[src/rtl/pong_pkg.sv]
// Shared pong definitions: paddle action codes, paddle FSM states and a
// small elaboration-time helper.
package pong_pkg;

  localparam logic [1:0] ACT_NONE  = 2'b00;
  localparam logic [1:0] ACT_RIGHT = 2'b01;
  localparam logic [1:0] ACT_LEFT  = 2'b11;

  typedef enum logic [1:0] {
    IDLE = 2'd0,
    HOLD = 2'd1,
    LOCK = 2'd2
  } paddle_state_t;

  function automatic int imax(input int a, input int b);
    return (a > b) ? a : b;
  endfunction

endpackage

[src/rtl/paddle_ctrl_if.sv]
// Player-side bundle: play enable and button levels in, paddle position
// and one-cycle action code out.
interface paddle_ctrl_if #(
  parameter int BIT_WIDTH = 3
);
  logic                 en;
  logic                 left;
  logic                 right;
  logic [BIT_WIDTH-1:0] pos;
  logic [1:0]           action;

  modport master (output en, left, right, input pos, action);
  modport slave  (input en, left, right, output pos, action);
endinterface

[src/rtl/repeat_timer.sv]
// Loadable down-counter for button auto-repeat. A load of N makes expire
// pulse in the cycle just before the N-th following edge.
module repeat_timer #(
  parameter int TW = 3
) (
  input  logic          clk,
  input  logic          rst,
  input  logic          load,
  input  logic [TW-1:0] load_value,
  input  logic          clear,
  output logic          expire
);

  logic [TW-1:0] cnt;
  logic          armed;

  // Storing N-1 lets expire be taken from registers and still land on edge t+N.
  always_ff @(posedge clk) begin
    if (rst || clear) begin
      cnt   <= '0;
      armed <= 1'b0;
    end else if (load) begin
      cnt   <= load_value - TW'(1);
      armed <= 1'b1;
    end else if (armed) begin
      if (cnt == '0) armed <= 1'b0;
      else           cnt   <= cnt - TW'(1);
    end
  end

  assign expire = armed && (cnt == '0);

endmodule

[src/rtl/paddle_ctrl.sv]
// One-player paddle controller: press-to-move with delayed auto-repeat,
// clamped to the field, registered position and action outputs.
module paddle_ctrl
  import pong_pkg::*;
#(
  parameter int WIDTH        = 8,
  parameter int BIT_WIDTH    = $clog2(WIDTH),
  parameter int SIZE         = 2,
  parameter int START        = 3,
  parameter int REPEAT_DELAY = 4,
  parameter int REPEAT_RATE  = 2
) (
  input  logic          clk,
  input  logic          rst,
  paddle_ctrl_if.slave  bus
);

  localparam int TW = $clog2(imax(REPEAT_DELAY, REPEAT_RATE) + 1);
  localparam logic [BIT_WIDTH-1:0] MAX_POS   = BIT_WIDTH'(WIDTH - SIZE);
  localparam logic [BIT_WIDTH-1:0] START_POS = BIT_WIDTH'(START);

  paddle_state_t        state;
  logic                 dir_right;
  logic [BIT_WIDTH-1:0] pos;
  logic [1:0]           action;
  logic [1:0]           btn;

  logic          t_load;
  logic          t_clear;
  logic [TW-1:0] t_val;
  logic          expire;
  logic          mv;
  logic          mv_right;
  logic          can_move;

  assign btn = {bus.left, bus.right};

  // Move requests follow the FSM even when the clamp later blocks them,
  // so a wall never disturbs the repeat cadence.
  always_comb begin
    t_load   = 1'b0;
    t_clear  = 1'b0;
    t_val    = TW'(REPEAT_DELAY);
    mv       = 1'b0;
    mv_right = 1'b0;
    if (rst || !bus.en) begin
      t_clear = 1'b1;
    end else begin
      case (state)
        IDLE: begin
          if (btn == 2'b10 || btn == 2'b01) begin
            mv       = 1'b1;
            mv_right = btn[0];
            t_load   = 1'b1;
          end
        end
        HOLD: begin
          if (btn == 2'b00 || btn == 2'b11) begin
            t_clear = 1'b1;
          end else if (btn[0] != dir_right) begin
            mv       = 1'b1;
            mv_right = btn[0];
            t_load   = 1'b1;
          end else if (expire) begin
            mv       = 1'b1;
            mv_right = dir_right;
            t_load   = 1'b1;
            t_val    = TW'(REPEAT_RATE);
          end
        end
        default: t_clear = 1'b1;
      endcase
    end
  end

  assign can_move = mv && (mv_right ? (pos < MAX_POS) : (pos != '0));

  always_ff @(posedge clk) begin
    if (rst || !bus.en) begin
      state     <= IDLE;
      dir_right <= 1'b0;
      pos       <= START_POS;
      action    <= ACT_NONE;
    end else begin
      action <= ACT_NONE;
      if (can_move) begin
        if (mv_right) begin
          pos    <= pos + BIT_WIDTH'(1);
          action <= ACT_RIGHT;
        end else begin
          pos    <= pos - BIT_WIDTH'(1);
          action <= ACT_LEFT;
        end
      end
      case (state)
        IDLE: begin
          if (btn == 2'b11) begin
            state <= LOCK;
          end else if (btn != 2'b00) begin
            state     <= HOLD;
            dir_right <= btn[0];
          end
        end
        HOLD: begin
          if (btn == 2'b00)      state     <= IDLE;
          else if (btn == 2'b11) state     <= LOCK;
          else                   dir_right <= btn[0];
        end
        LOCK: begin
          if (btn == 2'b00) state <= IDLE;
        end
        default: state <= IDLE;
      endcase
    end
  end

  repeat_timer #(.TW(TW)) u_timer (
    .clk        (clk),
    .rst        (rst),
    .load       (t_load),
    .load_value (t_val),
    .clear      (t_clear),
    .expire     (expire)
  );

  assign bus.pos    = pos;
  assign bus.action = action;

endmodule

[src/flat_wrapper.sv]
// flat-port wrapper written by rule: the top's interface ports become plain ports
module paddle_ctrl_flat import pong_pkg::*;
#(
  parameter int WIDTH        = 8,
  parameter int BIT_WIDTH    = $clog2(WIDTH),
  parameter int SIZE         = 2,
  parameter int START        = 3,
  parameter int REPEAT_DELAY = 4,
  parameter int REPEAT_RATE  = 2
)
  (clk, rst, bus_en, bus_left, bus_right, bus_pos, bus_action);
  paddle_ctrl_if #(.BIT_WIDTH(BIT_WIDTH)) bus_i ();
  input  logic clk;
  input  logic rst;
  input wire logic [$bits(bus_i.en)-1:0] bus_en;
  input wire logic [$bits(bus_i.left)-1:0] bus_left;
  input wire logic [$bits(bus_i.right)-1:0] bus_right;
  output wire logic [$bits(bus_i.pos)-1:0] bus_pos;
  output wire logic [$bits(bus_i.action)-1:0] bus_action;
  assign bus_i.en = bus_en;
  assign bus_i.left = bus_left;
  assign bus_i.right = bus_right;
  assign bus_pos = bus_i.pos;
  assign bus_action = bus_i.action;
  paddle_ctrl #(.WIDTH(WIDTH), .BIT_WIDTH(BIT_WIDTH), .SIZE(SIZE), .START(START), .REPEAT_DELAY(REPEAT_DELAY), .REPEAT_RATE(REPEAT_RATE)) u_core (.clk(clk), .rst(rst), .bus(bus_i));
endmodule
[config.mk]
export PLATFORM = asap7
export DESIGN_NAME = paddle_ctrl_flat
export DESIGN_NICKNAME = d
export VERILOG_FILES = /design/src/rtl/pong_pkg.sv /design/src/rtl/paddle_ctrl_if.sv /design/src/rtl/repeat_timer.sv /design/src/rtl/paddle_ctrl.sv /design/src/flat_wrapper.sv
export SDC_FILE = /design/constraint.sdc
export NUM_CORES = 1
export LEC_CHECK = 0
export ABC_CLOCK_PERIOD_IN_PS = 830
export BUFFER_PORTS_ARGS = -buffer_cell BUFx4_ASAP7_75t_R
export CORE_UTILIZATION = 40
export CORNER = TC
export DETAILED_ROUTE_END_ITERATION = 6
export GPL_TIMING_DRIVEN = 0
export SLEW_MARGIN = 20
export SYNTH_ARGS = -nofsm -noshare
export SYNTH_HDL_FRONTEND = slang
export SYNTH_HIERARCHICAL = 1
export SYNTH_MINIMUM_KEEP_SIZE = 0
export SYNTH_SLANG_ARGS = --single-unit
[constraint.sdc]
# times in ps, capacitances in fF
create_clock -name clk -period 830 [get_ports clk]
set_input_delay 166 -clock clk [delete_from_list [all_inputs] [get_ports clk]]
set_output_delay 166 -clock clk [all_outputs]
set_load 2 [all_outputs]
---- Word-level counts from Yosys, hierarchy flattened ----
Cells that the tools add are included.
word-level totals
  ROM bits ................................ 0
  output and inout bits ................... 5
  bits in latches ......................... 0
  input bits .............................. 5
  RAM bits ................................ 0
  word-level logic and storage cells ...... 84
  memories ................................ 0
  register bits ........................... 12
cells by class
  magnitude comparators ................... 1
  reduce and logical (&&, ||, !) cells .... 18
  multiply operators ...................... 0
  divide/modulo/power cells ............... 0
  shifts and indexed selects .............. 0
  equality and inequality tests ........... 14
  add/subtract/negate cells ............... 4
  mux-type cells .......................... 40
  bitwise operators ....................... 1
operators by type and width
  kind                 count
  $mux 3               9
  $mux 1               20
  $mux 2               6
  $sub 3x1->3 const B  3
  $pmux 1 s2           4
  $eq 2x2->1 const B   3
  $ne 2x1->1 const B   3
  $ne 2x2->1 const B   3
  $ne 3x1->1 const B   2
  $pmux 2 s3           1
  $reduce_bool 2->1    3
  $reduce_and 5->1     1
  $eq 2x1->1 const B   2
  $logic_not 2->1      2
  $logic_or 1x1->1     4
  $add 3x1->3 const B  1
  $logic_not 3->1      1
  $lt 3x3->1 const B   1
  $reduce_and 3->1     1
  $reduce_bool 3->1    1
  $logic_and 1x1->1    2
  $reduce_and 2->1     1
  $reduce_or 2->1      1
  $logic_not 1->1      1
  other kinds (2)      2

---- Logic depth before layout (Yosys ltp) ----
Gate-level depths: netlist of the first run.
  depth after elaboration ................. 11
  gate-level depth with buffers ........... 10
  gate-level depth less buffers ........... 9

---- Modules after synthesis ----
The synthesis of the first run kept the hierarchy.
modules (own cells, without submodules)
  module        instances  cells each  area an instance (sq um)  sequential area each (sq um)
  paddle_ctrl   1          70          8.311                     2.333
  repeat_timer  1          28          3.426                     1.166

---- Least setup slack after synthesis of the first run ----
OpenSTA, ideal clock, no wires.
  path kind ............................... input-to-reg
  start ................................... input port bus_right
  end ..................................... register u_core.u_timer.cnt[2]
  slack ................................... 401.9 ps
  setup time .............................. 19.1 ps
  cell stages on the path ................. 10
  required time ........................... 810.9 ps
  arrival time ............................ 409.1 ps
  cells stage by stage .................... BUFx6f -> XOR2x1 -> AND4x1 -> BUFx6f -> AND4x1 -> INVx2 -> OR3x1 -> AND3x1 -> OR4x1 -> INVx1
on the way
  longest elaborated chain between the ends .. 7
  elaborated cells on any way between the ends .. 25
  those cells by class .................... add/sub (1); eq/ne (5); mux (13); reduce/logical (6)
ends and longest elaborated chain
  element                                            line                                  RTL
  start: declaration                                 flat_wrapper.sv:17                    input wire logic [$bits(bus_i.right)-1:0] bus_right;
  $ne 1x1->1, or another cell as far along           paddle_ctrl.sv:60                     end else if (btn[0] != dir_right) begin
  $mux 3 / $logic_or 1x1->1 (equally long branches)  paddle_ctrl.sv:60, paddle_ctrl.sv:58
  $mux 3 *                                           paddle_ctrl.sv:58                     if (btn == 2'b00 || btn == 2'b11) begin
  $mux 3 *                                           paddle_ctrl.sv:49                     case (state)
  $mux 3 *                                           paddle_ctrl.sv:46                     if (rst || !bus.en) begin
  net u_core.t_val[1]                                paddle_ctrl.sv:30                     logic [TW-1:0] t_val;
  $sub 3x1->3 *                                      repeat_timer.sv:23                    cnt <= load_value - TW'(1);
  $mux 3 *                                           repeat_timer.sv:22                    end else if (load) begin
  end signal: assignment                             repeat_timer.sv:23
  end signal: assignment                             repeat_timer.sv:27                    else cnt <= cnt - TW'(1);
  end: declaration                                   repeat_timer.sv:14                    logic [TW-1:0] cnt;
Mark *: on every way through the listed nets, which the timed path passes. The rest lies on a longest branch.
A chain may end at the register's enable or synchronous reset.

---- Worst setup path in the final report of the first run ----
  start ................................... input port bus_left
  end ..................................... register u_core.u_timer.cnt[2]
on the way
  longest elaborated chain between the ends .. 7
  elaborated cells on any way between the ends .. 22
  those cells by class .................... add/sub (1); eq/ne (4); mux (11); reduce/logical (6)
ends and longest elaborated chain
  element                                               line                RTL
  start: declaration                                    flat_wrapper.sv:16  input wire logic [$bits(bus_i.left)-1:0] bus_left;
  $eq 2x2->1 / $logic_not 2->1 (equally long branches)  paddle_ctrl.sv:58
  $logic_or 1x1->1 *                                    paddle_ctrl.sv:58
  $mux 3 *                                              paddle_ctrl.sv:58
  $mux 3 *                                              paddle_ctrl.sv:49
  $mux 3 *                                              paddle_ctrl.sv:46
  net u_core.t_val[1]                                   paddle_ctrl.sv:30
  $sub 3x1->3 *                                         repeat_timer.sv:23
  $mux 3 *                                              repeat_timer.sv:22
Marked as above.

==> flow_metrics.tcl, run 1 <==
set metrics [dict create \
    cts_buffers 3 \
    initial_core_util 0.4280 \
    vias 850 \
    rows 19 \
    netlist-cell-type-count 33 \
    cts_tree "built" \
    worst_pin_slew_ps 55.85 \
    whs_ps 87.96 \
    p_int_uw 27.59 \
    synth_cells 98 \
    ant_nets 0 \
    synth_seq_cells 12 \
    cp-start-kind "input port" \
    critical_path.cell_chain "BUFx4, XOR2x1, AND4x1, BUFx6f, AND4x1, INVx2, OR3x1, AND3x1, OR4x1, INVx1" \
    reg2reg_slack_ps 522 \
    p_sw_uw 10.55 \
    yosys.area.top_type "DFFHQNx1" \
    p_clk_frac 0.306 \
    avgSynthCellArea_sq_um 0.1198 \
    nNetsFinal 119 \
    finalSetupViolCount 0 \
    sw_frac_of_total 0.2766 \
    maxSlewHeadroom 0.8255 \
    run_status "completed" \
    avgViaCountPerCell 5.629 \
    syn2layout_area_growth_pct 20.37 \
    maxCapViolCount 0 \
    drt-total-wl_microns 183 \
    ys_warn_count 34 \
    critPathKind "in -> reg" \
    syn_area_sq_um 11.74 \
    drcViolationCount 0 \
    end_kind "flop" \
    leakage_nw 12.69 \
    holdBufCountCts 0 \
    worst_path_max_delay_cell "AND4x1" \
    required_ps 859 \
    cts_root_buf "BUFx2" \
    clk_pin_slew_worst_paths_ps 23 \
    fp.coreArea_sq_um 27.43 \
    wl_per_cell_microns 1.212 \
    yosysTopAreaCellShare 0.2981 \
    cp.arrival_ps 427 \
    drtIter0Drc 29 \
    num-fill-cells 168 \
    cts_sinks 12 \
    grt_max_degree 11 \
    finalSetupTns_ps 0 \
    grt_pass1_vias 839 \
    finalCritPeriodShare 0.4798 \
    grt_usage 0.04495 \
    seqPwrFrac 0.481 \
    io-pin-count 10 \
    cts.htree.levels 1 \
    grt_overflow 0 \
    crit_top_cell "AND4x1" \
    yosysSeqAreaShare 0.2981 \
    ir_drop_v 0.001279 \
    power.density_nw_per_um2 2700 \
    hp-class "reg -> reg" \
    fin_worst_skew_ps 2.324 \
    critPathMaxFanout 6 \
    port_buffers 8 \
    dp_hpwl_microns 151.6 \
    clock_tree.buffer_depth 2 \
    power_frac_comb 0.213 \
    max_freq_ghz 2.511 \
    cpPeakStageDelay_ps 46 \
    grt_pass1_wl_microns 340 \
    synthTopCellsByArea "DFFHQNx1 30%, AND2x2 5.2%, INVx1 5.2%, AOI21x1 5.0%, AND3x1 4.5%" \
    die_area_sq_um 55.00 \
    cts.repair.resized 0 \
    drt_pass1_iterations 3 \
    slew_viol_final 0 \
    die_y_microns 7.416 \
    gp_congestion 0.4609 \
    layout-drive-gt1-share 0.3451 \
    rsz0062_at_grt "no" \
    clkLatencyLatePin_ps 40 \
    die_w_microns 7.416 \
    n_antenna_cell 0 \
    period_needed_ps 398.2 \
    cts_setup_buffers 0 \
    finalHoldViolCount 0 \
]
[power by group through the flow]
stage,logic (mW),registers [mW],clock network (mW)
2_1_floorplan,0.00630,0.0190,0
3_3_place_gp,0.00809,0.0191,0
3_5_place_dp,0.00814,0.0191,0
4_1_cts,0.00815,0.0183,0.0120
5_1_grt,0.00854,0.0184,0.0125
6_report,0.00812,0.0183,0.0117
[path summary, 6_finish.rpt]
path,startpoint,end,cells past startpoint
hold reg to reg,u_core/u_timer/cnt[2]$_SDFFE_PP0P_,u_core/u_timer/cnt[2]$_SDFFE_PP0P_,3
hold / removal,u_core/u_timer/cnt[2]$_SDFFE_PP0P_,u_core/u_timer/cnt[2]$_SDFFE_PP0P_,3
setup reg to reg,u_core/u_timer/cnt[0]$_SDFFE_PP0P_,u_core/u_timer/cnt[2]$_SDFFE_PP0P_,8
setup / recovery,bus_left,u_core/u_timer/cnt[2]$_SDFFE_PP0P_,10
[area by class of cell]
| cell class | count | area (sq um) | share of cell area |
|---|---|---|---|
| tap | 38 | 1.108 | 0.07843 |
| timing repair buffer | 8 | 0.8165 | 0.05779 |
| inverter | 17 | 0.8311 | 0.05882 |
| sequential | 12 | 3.499 | 0.2477 |
| buffer | 4 | 0.4374 | 0.03096 |
| clock buffer | 4 | 0.3353 | 0.02374 |
| tie | 4 | 0.1750 | 0.01238 |
| multi-input combinational | 64 | 6.926 | 0.4902 |
[placed cells by master, fill, tap and decap left out, types with 2 or more instances in the layout]
master	instances
AND2x2	7
AND3x1	6
AND4x1	3
AO21x1	6
AOI21x1	5
BUFx2	5
BUFx4	8
BUFx6f	2
DFFHQNx1	12
INVx1	14
INVx2	2
NAND2x1	4
NOR2x1	5
OA211x2	4
OA21x2	2
OAI21x1	4
OR3x1	3
TIELOx1	4
[metal layers]
metal	part of all wire	wire (microns)	vias up	track usage
M3	0.52	96	36	0.08900
M6	0	0	0	0
M2	0.38	70	450	0.09993
M5	0.016	3	0	0.01256
M4	0.066	12	7	0.01739
M1	-	-	357	-
M7	0	0	-	0
[synth_stat cells]
library cell  count
BUFx6f            2
OA211x2           4
AND4x2            1
AND3x1            6
OA33x2            1
AO31x2            1
OR4x1             1
INVx2             2
XOR2x1            1
NOR2x1            5
DFFHQNx1         12
OAI21x1           4
AND3x2            1
INVx1            14
TIELOx1           1
INVx5             1
XNOR2x1           1
AO21x1            6
AND5x1            1
AO32x1            1
BUFx2             2
AOI221x1          1
XNOR2x2           1
OA21x2            2
NAND2x1           4
AO22x1            1
NAND2x2           1
NAND3x1           1
OR3x1             3
OR3x2             1
AND4x1            3
AND2x2            7
AOI21x1           5
[registers in the layout (all words and copies together), names as in the netlist]
signal	flops
u_core/bus.action	2
u_core/bus.pos	3
u_core/dir_right	1
u_core/state	2
u_core/u_timer/armed	1
u_core/u_timer/cnt	3
[worst max-delay path: cells and delay by family]
family	cells	cell delay (ps)
and+or+nand+nor	5	165
buffers and inverters	4	70
xor gates and xnor gates	1	25
[stage by stage]
stage            util  power, mW  area, sq um  std cells  worst slack, ps
4_1_cts        0.5152    0.03845        14.13        151            430.9
3_5_place_dp   0.5029    0.02720        13.79        147            381.5
6_report       0.5152    0.03815        14.13        151            431.8
5_1_grt        0.5152    0.03945        14.13        151            425.5
3_3_place_gp   0.5029    0.02714        13.79        147            387.9
2_1_floorplan       -    0.02531        11.87        101            401.9
[cells by family (layout without fill, tap and decap cells)]
group	after synthesis	count (layout)	share of synthesized area
compound gates	26	26	0.2621
xor+xnor	3	3	0.04348
buf+inv	21	33	0.1081
flops	12	12	0.2981
other cells	1	4	0.003727
simple gates	35	35	0.2845
Note: power is estimated with default switching activity, not from simulation.
==> inputs of run 2 (changes only) <==
--- a/config.mk
+++ b/config.mk
@@ -5,7 +5,7 @@
 export SDC_FILE = /design/constraint.sdc
 export NUM_CORES = 1
 export LEC_CHECK = 0
-export ABC_CLOCK_PERIOD_IN_PS = 830
+export ABC_CLOCK_PERIOD_IN_PS = 320
 export BUFFER_PORTS_ARGS = -buffer_cell BUFx4_ASAP7_75t_R
 export CORE_UTILIZATION = 40
 export CORNER = TC
==> constraint.sdc (replaced) <==
# times in ps, capacitances in fF
create_clock -name clk -period 320 [get_ports clk]
set_input_delay 64 -clock clk [delete_from_list [all_inputs] [get_ports clk]]
set_output_delay 64 -clock clk [all_outputs]
set_load 2 [all_outputs]
==> flow_metrics.tcl, run 2 (same netlist as run 1, synthesis figures left out) <==
set metrics [dict create \
    required_ps 350 \
    leakage_nw 12.74 \
    finalCritPeriodShare 0.9564 \
    fin_area_sq_um 14.14 \
    rows 19 \
    crit_top_cell "AND2x2" \
    num-fill-cells 165 \
    cts.repair.resized 0 \
    clock_tree.buffer_depth 2 \
    critical_path.cell_chain "AND3x2, AND2x2, OR3x1, AND5x1, AND2x2, OA33x2, AO31x2" \
    port_buffers 8 \
    ant_nets 0 \
    sw_frac_of_total 0.2840 \
    layout-drive-gt1-share 0.3540 \
    period_needed_ps 306.1 \
    end_kind "flop" \
    holdBufCountCts 0 \
    grt_max_degree 11 \
    cp.arrival_ps 336 \
    clkLatencyLatePin_ps 42 \
    fp.coreArea_sq_um 27.43 \
    cts_tree "built" \
    largestRegisters "u_core/bus.pos: 3 flops, u_core/u_timer/cnt: 3 flops" \
    fin_worst_skew_ps 2.846 \
    grt_usage 0.04422 \
    nNetsFinal 119 \
    die_y_microns 7.416 \
    finalSetupViolCount 0 \
    maxSlewHeadroom 0.8209 \
    finalHoldViolCount 0 \
    run_status "completed" \
    seqPwrFrac 0.476 \
    p_sw_uw 28.38 \
    p_clk_frac 0.313 \
    syn2layout_area_growth_pct 20.50 \
    whs_ps 48.11 \
    avgViaCountPerCell 5.636 \
    clk_pin_slew_worst_paths_ps 25 \
    worst_pin_slew_ps 57.33 \
    cts_setup_buffers 0 \
    die_w_microns 7.416 \
    ir_drop_v 0.003051 \
    critPathMaxFanout 6 \
    cts_sinks 12 \
    vias 851 \
    drt_pass1_iterations 4 \
    cts_buffers 3 \
    slew_viol_final 0 \
    n_antenna_cell 0 \
    critPathKind "reg -> reg" \
    initial_core_util 0.4280 \
    cp-start-kind "flop" \
    gp_congestion 0.4820 \
    drcViolationCount 0 \
    worst_path_max_delay_cell "DFFHQNx1" \
    cpPeakStageDelay_ps 75 \
    cts_root_buf "BUFx2" \
    wl_per_cell_microns 1.232 \
    max_freq_ghz 3.267 \
    drtIter0Drc 21 \
    hp-class "in -> reg" \
    dp_hpwl_microns 146.2 \
    maxCapViolCount 0 \
    rsz0062_at_grt "no" \
    drt-total-wl_microns 186 \
    grt_pass1_vias 801 \
    cts.htree.levels 1 \
    power.density_nw_per_um2 7066 \
    final_common_cell "INVx1" \
    final_cell_mix "14 x INVx1, 12 x DFFHQNx1, 8 x BUFx4" \
    die_area_sq_um 55.00 \
    grt_pass1_wl_microns 326 \
    grt_overflow 0 \
    p_int_uw 71.54 \
    power_frac_comb 0.211 \
    io-pin-count 10 \
    finalSetupTns_ps 0 \
    place_area_sq_um 13.81 \
]
==> run 2: final timing paths <==
path | start | to | slack [ps] | cells after the start
hold / removal | rst | u_core/u_timer/cnt[2]$_SDFFE_PP0P_ | 48 | 3
setup / recovery | u_core/u_timer/cnt[0]$_SDFFE_PP0P_ | u_core/bus.pos[1]$_SDFFE_PP1P_ | 14 | 7
setup reg to reg | u_core/u_timer/cnt[0]$_SDFFE_PP0P_ | u_core/bus.pos[1]$_SDFFE_PP1P_ | 14 | 7
hold reg to reg | u_core/u_timer/cnt[2]$_SDFFE_PP0P_ | u_core/u_timer/cnt[2]$_SDFFE_PP0P_ | 86 | 3
==> run 2: critical path, delay by kind of cell, from the launching register on <==
kind	cells	cell delay, ps
and+or+nand+nor	5	171
DFF	1	75
AOI/OAI and AO/OA	2	48
==> run 2: area by class of cell <==
type / count / area [sq um] / area share
plain buffers: 4 / 0.4374 / 0.03093
clock buffers: 4 / 0.3353 / 0.02371
inverters: 17 / 0.8311 / 0.05876
multi-input cells: 64 / 6.940 / 0.4907
flip-flops and latches: 12 / 3.499 / 0.2474
well taps: 38 / 1.108 / 0.07835
tie cells: 4 / 0.1750 / 0.01237
repair buffers: 8 / 0.8165 / 0.05773
==> run 2: metal layers <==
metal  track usage  wire length, microns  up-vias
M1               -                     -      359
M7               0                     0        -
M5         0.01700                     5        0
M6               0                     0        0
M2         0.09967                    76      435
M3         0.08402                    89       47
M4         0.01594                    15       10
==> run 2: power groups by stage <==
| stage | clock [mW] | combinational (mW) | sequential [mW] |
|---|---|---|---|
| after floorplan | 0 | 0.0163 | 0.0493 |
| after global routing | 0.0331 | 0.0220 | 0.0476 |
| final | 0.0313 | 0.0211 | 0.0476 |
| after detailed placement | 0 | 0.0211 | 0.0494 |
| after global placement | 0 | 0.0210 | 0.0494 |
| after CTS | 0.0314 | 0.0211 | 0.0476 |
==> run 2: stage by stage <==
| stage | instances | util | total power, mW | setup WS, ps |
|---|---|---|---|---|
| CTS | 151 | 0.5157 | 0.1001 | 13.70 |
| detailed placement | 147 | 0.5035 | 0.07051 | -15.57 |
| global route | 151 | 0.5157 | 0.1028 | 5.781 |
| global placement | 147 | 0.5035 | 0.07038 | -12.69 |
| finish | 151 | 0.5157 | 0.09994 | 13.94 |
| floorplan | 101 | - | 0.06562 | 0.4720 |
==> inputs of run 3 (changes only) <==
--- a/config.mk
+++ b/config.mk
@@ -7,10 +7,14 @@
 export LEC_CHECK = 0
 export ABC_CLOCK_PERIOD_IN_PS = 320
 export BUFFER_PORTS_ARGS = -buffer_cell BUFx4_ASAP7_75t_R
+export CELL_PAD_IN_SITES_DETAIL_PLACEMENT = 1
+export CELL_PAD_IN_SITES_GLOBAL_PLACEMENT = 1
+export CORE_MARGIN = 0.5
 export CORE_UTILIZATION = 40
 export CORNER = TC
 export DETAILED_ROUTE_END_ITERATION = 6
 export GPL_TIMING_DRIVEN = 0
+export PLACE_DENSITY = 0.72
 export SLEW_MARGIN = 20
 export SYNTH_ARGS = -nofsm -noshare
 export SYNTH_HDL_FRONTEND = slang
==> flow_metrics.tcl, run 3 (same netlist as run 1, synthesis figures left out) <==
set metrics [dict create \
    run_status "completed" \
    wl_m4_microns 11 \
    io-pin-count 10 \
    cts.repair.resized 0 \
    final_cell_mix "14 x INVx1, 12 x DFFHQNx1, 8 x BUFx4" \
    finalSetupViolCount 0 \
    rsz0062_at_grt "no" \
    place_area_sq_um 13.81 \
    reg2reg_slack_ps 14 \
    finalHoldViolCount 0 \
    fp.coreArea_sq_um 27.43 \
    avgViaCountPerCell 5.550 \
    fin_area_sq_um 14.14 \
    cts_tree "built" \
    crit_top_cell "INVx1" \
    cts_root_buf "BUFx2" \
    layout-drive-gt1-share 0.3540 \
    finalCritPeriodShare 0.9563 \
    syn2layout_area_growth_pct 20.50 \
    power.density_nw_per_um2 7044 \
    die_w_microns 6.416 \
    r2r_end "u_core/u_timer/cnt[2]$_SDFFE_PP0P_" \
    dpl.cell_count 147 \
    critPathMaxFanout 10 \
    drt-total-wl_microns 200 \
    leakage_nw 12.74 \
    r2r_start "u_core/u_timer/cnt[0]$_SDFFE_PP0P_" \
    die_y_microns 6.416 \
    cts_setup_buffers 0 \
    critPathKind "reg -> reg" \
    drt_pass1_iterations 2 \
    rows 19 \
    grt_overflow 0 \
    ant_nets 0 \
    period_needed_ps 306.0 \
    die_area_sq_um 41.17 \
    grt_pass1_wl_microns 348 \
    m3_length_microns 101 \
    largestRegisters "u_core/bus.pos: 3 flops, u_core/u_timer/cnt: 3 flops" \
    port_buffers 8 \
    grt_usage 0.06665 \
    clock_tree.buffer_depth 2 \
    worst_pin_slew_ps 56.19 \
    cpPeakStageDelay_ps 75 \
    path_delay_family "simple AND/OR/NAND/NOR gates" \
    fin_worst_skew_ps 2.562 \
    min_path_cells 3 \
    cts.htree.levels 1 \
    slew_viol_final 0 \
    gp_congestion 0.4803 \
    grt_pass1_vias 845 \
    drcViolationCount 0 \
    clk_pin_slew_worst_paths_ps 24 \
    final_common_cell "INVx1" \
    clkLatencyLatePin_ps 41 \
    cts_sinks 12 \
    reg2reg_depth 9 \
    end_kind "flop" \
    vias 838 \
    cts_buffers 3 \
    drt-m2-wl_microns 81 \
    wl_per_cell_microns 1.325 \
    worst_path_max_delay_cell "DFFHQNx1" \
    worstHoldEndpoint "u_core/u_timer/cnt[2]$_SDFFE_PP0P_" \
    path_buf_inv 3 \
    cp.arrival_ps 337 \
    max_freq_ghz 3.268 \
    grt_max_degree 11 \
    nNetsFinal 119 \
    critical_path.cell_chain "AND3x2, AND2x2, OR3x2, NAND2x2, INVx5, INVx1, AO32x1, OR4x1, INVx1" \
    holdBufCountCts 0 \
    drtIter0Drc 13 \
    n_antenna_cell 0 \
    required_ps 351 \
    maxSlewHeadroom 0.8244 \
    hp-start "rst" \
    cp-start-kind "flop" \
    maxCapViolCount 0 \
    initial_core_util 0.4280 \
    instances_no_fill 151 \
    dp_hpwl_microns 164.1 \
    ir_drop_v 0.003125 \
    hp-class "in -> reg" \
]
==> run 3: worst max path at each step <==
stage	startpoint	endpoint	cells after the start
6_report	u_core/u_timer/cnt[0]$_SDFFE_PP0P_	u_core/u_timer/cnt[2]$_SDFFE_PP0P_	9
5_1_grt	u_core/u_timer/cnt[0]$_SDFFE_PP0P_	u_core/u_timer/cnt[2]$_SDFFE_PP0P_	9
4_1_cts	u_core/u_timer/cnt[0]$_SDFFE_PP0P_	u_core/u_timer/cnt[2]$_SDFFE_PP0P_	9
3_5_place_dp	bus_left	u_core/u_timer/cnt[2]$_SDFFE_PP0P_	10
3_3_place_gp	bus_left	u_core/u_timer/cnt[2]$_SDFFE_PP0P_	10
2_1_floorplan	bus_right	u_core/u_timer/cnt[2]$_SDFFE_PP0P_	10
==> run 3: layer usage <==
| metal | vias to the layer above | track usage | share of wire |
|---|---|---|---|
| M4 | 9 | 0.02227 | 0.055 |
| M3 | 31 | 0.1317 | 0.51 |
| M2 | 440 | 0.1454 | 0.41 |
| M1 | 358 | - | - |
| M6 | 0 | 0 | 0 |
| M5 | 0 | 0.02706 | 0.025 |
| M7 | - | 0 | 0 |
==> run 3: stage by stage <==
step / hold slack, ps / TNS, ps / utilization / power [mW] / worst slack [ps]
finish: 49.44 / 0 / 0.5157 / 0.09963 / 13.99
global route: 48.01 / 0 / 0.5157 / 0.1028 / 3.613
global placement: 87.66 / -14.42 / 0.5035 / 0.07042 / -14.42
floorplan: 71.28 / 0 / - / 0.06562 / 0.4720
CTS: 49.05 / 0 / 0.5157 / 0.1003 / 13.72
detailed placement: 88.15 / -16.78 / 0.5035 / 0.07079 / -16.78
==> run 3: power breakdown <==
group          total, mW  internal, mW  switching, mW
registers         0.0476        0.0463        0.00126
clock network     0.0308        0.0153         0.0155
logic             0.0212       0.00991         0.0113
==> run 3: worst min-delay path: stages <==
cell and delay, ps:
BUFx4 21, OR4x1 15, INVx1 7
==> run 3: layout make-up <==
cell class                      instances  area [sq um]
Clock buffer                            4        0.3353
Inverter                               17        0.8311
Fill cell                             202         13.28
Tap cell                               38         1.108
Sequential cell                        12         3.499
Timing Repair Buffer                    8        0.8165
Tie cell                                4        0.1750
Buffer                                  4        0.4374
Multi-Input combinational cell         64         6.940
